===== src/rtl/key_pulse_gen.sv =====
// key_pulse_gen: synchronised, debounced keys with one-clock press strobes; auto-repeat built only under KEY_AUTO_REPEAT_EN
module key_pulse_gen #(
  parameter int N = 7,
  parameter int TICK_DIV = 250000,
  parameter int DB_COUNT = 4,
  parameter int RPT_DELAY = 100,
  parameter int RPT_RATE = 20,
  parameter logic [N-1:0] RPT_MASK = 7'b1110000
) (
  input  logic         CLK,
  input  logic         RST,
  input  logic [N-1:0] nKEY,
  output logic [N-1:0] PULSE,
  output logic [N-1:0] LEVEL
);
  localparam int TW = $clog2(TICK_DIV);
  logic [N-1:0] s1_q, s1_d, s2_q, s2_d, level_q, level_d, pulse_q, pulse_d;
  logic [N-1:0] p, hit, rise, fall, rpt;
  logic [N-1:0][3:0] db_q, db_d;
  logic [TW-1:0] tc_q, tc_d;
  logic tick;
  always_comb begin
    s1_d = nKEY;
    s2_d = s1_q;
    p = ~s2_q;
    tick = tc_q == TW'(TICK_DIV - 1);
    tc_d = tick ? '0 : tc_q + 1'b1;
    for (int i = 0; i < N; i++) begin
      hit[i] = tick && p[i] != level_q[i] && db_q[i] == 4'(DB_COUNT - 1);
      db_d[i] = !tick ? db_q[i] : (p[i] == level_q[i] || hit[i]) ? 4'd0 : db_q[i] + 4'd1;
    end
    level_d = level_q ^ hit;
    rise = level_d & ~level_q;
    fall = level_q & ~level_d;
  end
  assign pulse_d = rise | rpt;
  always_ff @(posedge CLK) begin
    if (!RST) begin
      s1_q <= '1;
      s2_q <= '1;
      tc_q <= '0;
      db_q <= '0;
      level_q <= '0;
      pulse_q <= '0;
    end else begin
      s1_q <= s1_d;
      s2_q <= s2_d;
      tc_q <= tc_d;
      db_q <= db_d;
      level_q <= level_d;
      pulse_q <= pulse_d;
    end
  end
  assign PULSE = pulse_q;
  assign LEVEL = level_q;
`ifdef KEY_AUTO_REPEAT_EN
  localparam int RMAX = RPT_DELAY > RPT_RATE ? RPT_DELAY : RPT_RATE;
  localparam int RW = $clog2(RMAX + 1);
  typedef enum logic [1:0] {IDLE, WAIT, RPT} st_t;
  st_t st_q [N];
  st_t st_d [N];
  logic [RW-1:0] rc_q [N];
  logic [RW-1:0] rc_d [N];
  always_ff @(posedge CLK) begin
    for (int i = 0; i < N; i++) begin
      st_q[i] <= !RST ? IDLE : st_d[i];
      rc_q[i] <= !RST ? '0 : rc_d[i];
    end
  end
  always_comb begin
    for (int i = 0; i < N; i++) begin
      st_d[i] = fall[i] ? IDLE : rise[i] ? WAIT : rpt[i] ? RPT : st_q[i];
      rc_d[i] = (fall[i] || rise[i] || rpt[i]) ? '0 :
                (tick && RPT_MASK[i] && st_q[i] != IDLE && rc_q[i] != RW'(RMAX)) ? rc_q[i] + 1'b1 : rc_q[i];
    end
  end
  always_comb begin
    for (int i = 0; i < N; i++)
      rpt[i] = RPT_MASK[i] && tick && !fall[i] && st_q[i] != IDLE &&
               int'(rc_q[i]) + 1 >= (st_q[i] == WAIT ? RPT_DELAY : RPT_RATE);
  end
`else
  logic unused_rpt_cfg;
  assign rpt = '0;
  assign unused_rpt_cfg = ^{RPT_MASK, RPT_DELAY[0], RPT_RATE[0]};
`endif
endmodule


===== config.mk =====
export PLATFORM = ihp-sg13g2
export DESIGN_NAME = key_pulse_gen
export DESIGN_NICKNAME = d
export VERILOG_FILES = /design/src/rtl/key_pulse_gen.sv
export SDC_FILE = /design/constraint.sdc
export NUM_CORES = 1
export LEC_CHECK = 0
export BUFFER_PORTS_ARGS = -buffer_cell sg13g2_buf_2
export CAP_MARGIN = 25
export CELL_PAD_IN_SITES_DETAIL_PLACEMENT = 1
export CELL_PAD_IN_SITES_GLOBAL_PLACEMENT = 1
export CORE_ASPECT_RATIO = 1.5
export CORE_UTILIZATION = 35
export DETAILED_ROUTE_END_ITERATION = 8
export GPL_TIMING_DRIVEN = 0
export PLACE_DENSITY = 0.63
export SYNTH_ARGS = -nofsm -noshare
export SYNTH_HDL_FRONTEND = slang
export SYNTH_SLANG_ARGS = --single-unit

===== constraint.sdc =====
create_clock -name CLK -period 2.5 [get_ports CLK]
set_clock_uncertainty 0.05 [all_clocks]
set_input_delay 0 -clock CLK [delete_from_list [all_inputs] [get_ports CLK]]
set_output_delay 0 -clock CLK [all_outputs]
set_load 0.05 [all_outputs]

After elaboration in Yosys (flattened, before gate mapping)

Index checks and enable logic that the tools add are counted.

Bits in registers: 74
Bits of input ports: 9
Output and inout bits: 14
Logic and storage cells: 76

Add/sub/neg operators: 8
Eq/ne operators: 22
Mux-type cells: 7
Bitwise operators: 5
Reduce and logical (&&, ||, !) cells: 22

Operators by type and width:

| operator                | count |
|---|---|
| $add A4 B1 Y4 const B   | 7 |
| $eq A4 B2 Y1 const B    | 7 |
| $mux W4                 | 7 |
| $add A18 B1 Y18 const B | 1 |
| $eq A18 B18 Y1 const B  | 1 |
| $logic_and A1 B1 Y1     | 14 |
| $not A7 Y7              | 2 |
| $and A7 B7 Y7           | 1 |
| $eq A1 B1 Y1            | 7 |
| $logic_or A1 B1 Y1      | 7 |
| $ne A1 B1 Y1            | 7 |
| $xor A7 B7 Y7           | 1 |
| $reduce_or A2 Y1        | 1 |
| $not A1 Y1              | 1 |

Logic depth before layout (Yosys ltp)

Word-level depth: 6
Depth in mapped cells: 8
Mapped depth without buffers: 4

Worst setup path after synthesis

Ideal clock, no wire load.

Kind: flip-flop to flip-flop
From: reg level_q[3] (netlist: LEVEL[3])
To: reg level_q[3] (netlist: LEVEL[3])
Setup time: 0.118 ns
Data arrival time: 1.014 ns
Data required time: 2.332 ns
Setup slack: 1.318 ns
Cell stages (with the launch flop): 5
Path buffers: 0
Period minus slack after synthesis: 1.182 ns
Cell sequence: dfrbpq_1 -> xor2_1 -> nor4_1 -> nand4_1 -> mux2_1

Cells in the longest elaborated chain, start to end: 4

Ends and longest elaborated chain:

| item                             | RTL line | RTL |
|---|---|---|
| start: declaration               | 17       | `logic [N-1:0] s1_q, s1_d, s2_q, s2_d, level_q, level_d, pulse_q, pulse_d;` |
| start signal: assignment         | 50       | `level_q <= level_d;` |
| $ne A1 B1 Y1                     | 29       | `hit[i] = tick && p[i] != level_q[i] && db_q[i] == 4'(DB_COUNT - 1);` |
| $logic_and A1 B1 Y1 (2 in a row) | 29       |  |
| $xor A7 B7 Y7 *                  | 32       | `level_d = level_q ^ hit;` |

Every way passes the cells marked *; elsewhere a longest branch is shown, timed or not.
A chain may end at the register's enable or synchronous reset.

Worst setup path after layout

From: reg tc_q[16]
To: reg db_q[14] in the netlist's numbering

Cells in the longest elaborated chain, start to end: 5

Ends and longest elaborated chain:

| item                             | RTL line | RTL |
|---|---|---|
| start: declaration               | 20       | `logic [TW-1:0] tc_q, tc_d;` |
| start signal: assignment         | 48       | `tc_q <= tc_d;` |
| $eq A18 B18 Y1 *                 | 26       | `tick = tc_q == TW'(TICK_DIV - 1);` |
| $logic_and A1 B1 Y1 (2 in a row) | 29       |  |
| $logic_or A1 B1 Y1               | 30       | `db_d[i] = !tick ? db_q[i] : (p[i] == level_q[i] \|\| hit[i]) ? 4'd0 : db_q[i] + 4'd1;` |
| $mux W4                          | 30       |  |
| end signal: assignment           | 42       | `db_q <= '0;` |
| end signal: assignment           | 49       | `db_q <= db_d;` |
| end: declaration                 | 19       | `logic [N-1:0][3:0] db_q, db_d;` |

Marked as above.

==> impl_metrics.json <==
{
  "synth_top_area_cell": "dfrbpq_1",
  "period_share": 0.6498,
  "hp-class": "in2reg",
  "drv_slew": 0,
  "grt_max_degree": 17,
  "violations": "max-fanout violations",
  "r2r_cells": 8,
  "insertedDiodeCount": 0,
  "critPathLaunchType": "flop",
  "outcome": "finished, violations left",
  "min_to": "s1_q[0]",
  "drive_above_1_share": 0.1503,
  "coreArea_sq_um": 21320,
  "vias": 3650,
  "r2r-end": "db_q[14]",
  "pin_count": 23,
  "drtIter0Drc": 184,
  "numPortBuffers": 21,
  "hold_depth": 3,
  "p_per_area_nw_per_um2": 323.3,
  "critPathMaxFanout": 8,
  "path_clk_slew_ns": 0.03,
  "crit_top_cell": "buf_1",
  "synth_top_cell_area_share": 0.4737,
  "cpPeakStageDelay_ns": 0.24,
  "crit_buf_inv": 4,
  "tightest_slew_ns": 0.3091,
  "dieArea_sq_um": 33660,
  "fillers": 1490,
  "critical_path_required_ns": 2.61,
  "multi_input_area_sq_um": 3375,
  "cts_tree": "built",
  "clock.fmax_mhz": 615.6,
  "clock_sinks": 74,
  "numCtsBuffers": 17,
  "rr_startpoint": "tc_q[16]",
  "netlist_area_sq_um": 7653,
  "crit_arrival_ns": 1.73,
  "drv_fanout": 1,
  "std_cell_rows": 47,
  "nWellTaps": 0,
  "finalNetCount": 604,
  "tns_ns": 0,
  "ys_top_cells_by_area": "dfrbpq_1 (47%), nand4_1 (4.1%), o21ai_1 (4.0%)",
  "antenna_found_initial": 0,
  "ys_seq_elements": 74,
  "drt_wl_total_mm": 17.41,
  "rrSetupSlack_ns": 0.88,
  "peakVddDrop_uv": 13610,
  "hpwl_mm": 13.21,
  "grt_overflow": 0,
  "end_kind": "flop",
  "synth_flop_cell": "dfrbpq_1",
  "setup_violations": 0,
  "crit_chain": "nand2_2 > nor4_1 > buf_2 > buf_1 > buf_8 > buf_1 > nand4_1 > o21ai_1",
  "slowest_stage": "buf_1",
  "power_leakage_nw": 734.6,
  "first_pass_iters": 4,
  "final_cell_mix": "dfrbpq_1 (74), tiehi (74), nor2_1 (38)",
  "synth_cell_types": 31,
  "cap_violations": 0,
  "post_drt_via_cell_ratio": 6.093,
  "startpoint": "tc_q[16]",
  "synth_warnings": 1,
  "hp-start": "nKEY[0]",
  "gp_congestion": 0.4530,
  "cts_max_level": 4,
  "finalPower_mw": 3.059,
  "syn_area_per_cell_sq_um": 17.01,
  "holdWs_ns": 0.1760,
  "criticalPathCategory": "reg2reg",
  "grt_pass1_vias": 3808,
  "drc": 0,
  "syn_to_final_growth_pct": 23.61,
  "cts_setup_buffers": 0,
  "hold_viol_final": 0,
  "crit_family": "buffers and inverters",
  "maxSlewHeadroom": 0.8767,
  "die_w_um": 155.7,
  "start_util": 0.3590,
  "clk_path_buf_depth": 2,
  "rsz0062_at_grt": "no",
  "clock_latency_ns": 0.30,
  "fin_crit_ns": 1.624,
  "yosysSeqAreaShare": 0.4737,
  "track_usage": 0.07374,
  "root_buffer": "buf_8",
  "die_height_um": 216.1,
  "synth_cells": 450,
  "wl_per_cell_um": 29.07,
  "ant_nets": 0,
  "grt_pass1_wl_mm": 27.57,
  "regArea_sq_um": 3625
}
kinds of logic after synthesis:
family / Yosys count / synth area share
AO/OA/AOI/OAI: 46 / 0.05453
flip-flops: 74 / 0.4737
XOR/XNOR: 22 / 0.04173
AND/OR/NAND/NOR: 243 / 0.3281
other: 1 / 0.0009483
buffers and inverters: 57 / 0.08440
multiplexers: 7 / 0.01660
cells in the mapped netlist, drive strengths merged, types with 10 or more instances:
library cell and number:
dfrbpq 74, buf 40, nor2 39, nor4 35, o21ai 34, nand4 29
nand2 27, nand2b 22, nand3 21, nor3 20, inv 17, nor2b 15
a21oi 12, xnor2 12, and2 11, xor2 10
how the worst max path moves through the flow:
stage / to / slack, ns / cells past startpoint
2_1_floorplan: LEVEL[3] / 1.32 / 4
3_3_place_gp: LEVEL[3] / 1.26 / 5
3_5_place_dp: db_q[22] / 0.87 / 8
4_1_cts: db_q[20] / 0.86 / 8
5_1_grt: db_q[18] / 0.69 / 8
6_report: db_q[14] / 0.88 / 8
flip-flops by register name (all words and copies together), names as in the netlist:
name	count
PULSE	7
tc_q	18
s1_q	7
s2_q	7
db_q	28
LEVEL	7
routing by layer:
layer   global-route usage  wire length, um  vias to the layer above  share of wire
Metal2              0.2053             9912                     1686           0.57
Metal3             0.09912             6389                      105           0.37
Metal4            0.001045             1108                        0          0.064
Metal1                   -                -                     1859              -
Metal5                   0                0                        -              0
final cells by class:
| cell class | instances | area share |
|---|---|---|
| clock inverters | 6 | 0.003452 |
| plain buffers | 40 | 0.05850 |
| flip-flops and latches | 74 | 0.3832 |
| repair buffers | 53 | 0.05236 |
| inverters | 17 | 0.009781 |
| multi-input cells | 318 | 0.3567 |
| clock buffers | 17 | 0.07921 |
| tie cells | 74 | 0.05677 |
timing repair:
item	CTS	global route
resized for setup	0	0
hold endpoints to repair	10	0
hold buffers	8	0
tightest hold or removal path, cell delays in order:
cell and delay [ns]:
dlygate4sd3_1 0.34, buf_2 0.07, nand2b_1 0.05
metrics by stage:
step                      instance area (sq um)  utilization  std cells  setup WS [ns]
after global placement                     8373       0.3928        544          1.261
after global routing                       9460       0.4437        599         0.6925
after detailed placement                   8548       0.4009        568         0.8683
after CTS                                  9460       0.4437        599         0.8600
after floorplan                            8183            -        523          1.318
final                                      9460       0.4437        599         0.8756
power by group:
group,switching [mW],internal (mW)
sequential,0.00614,1.60
combinational,0.0488,0.0273
clock,0.414,0.964
total,0.469,2.59
(Power assumes the default switching activity.)
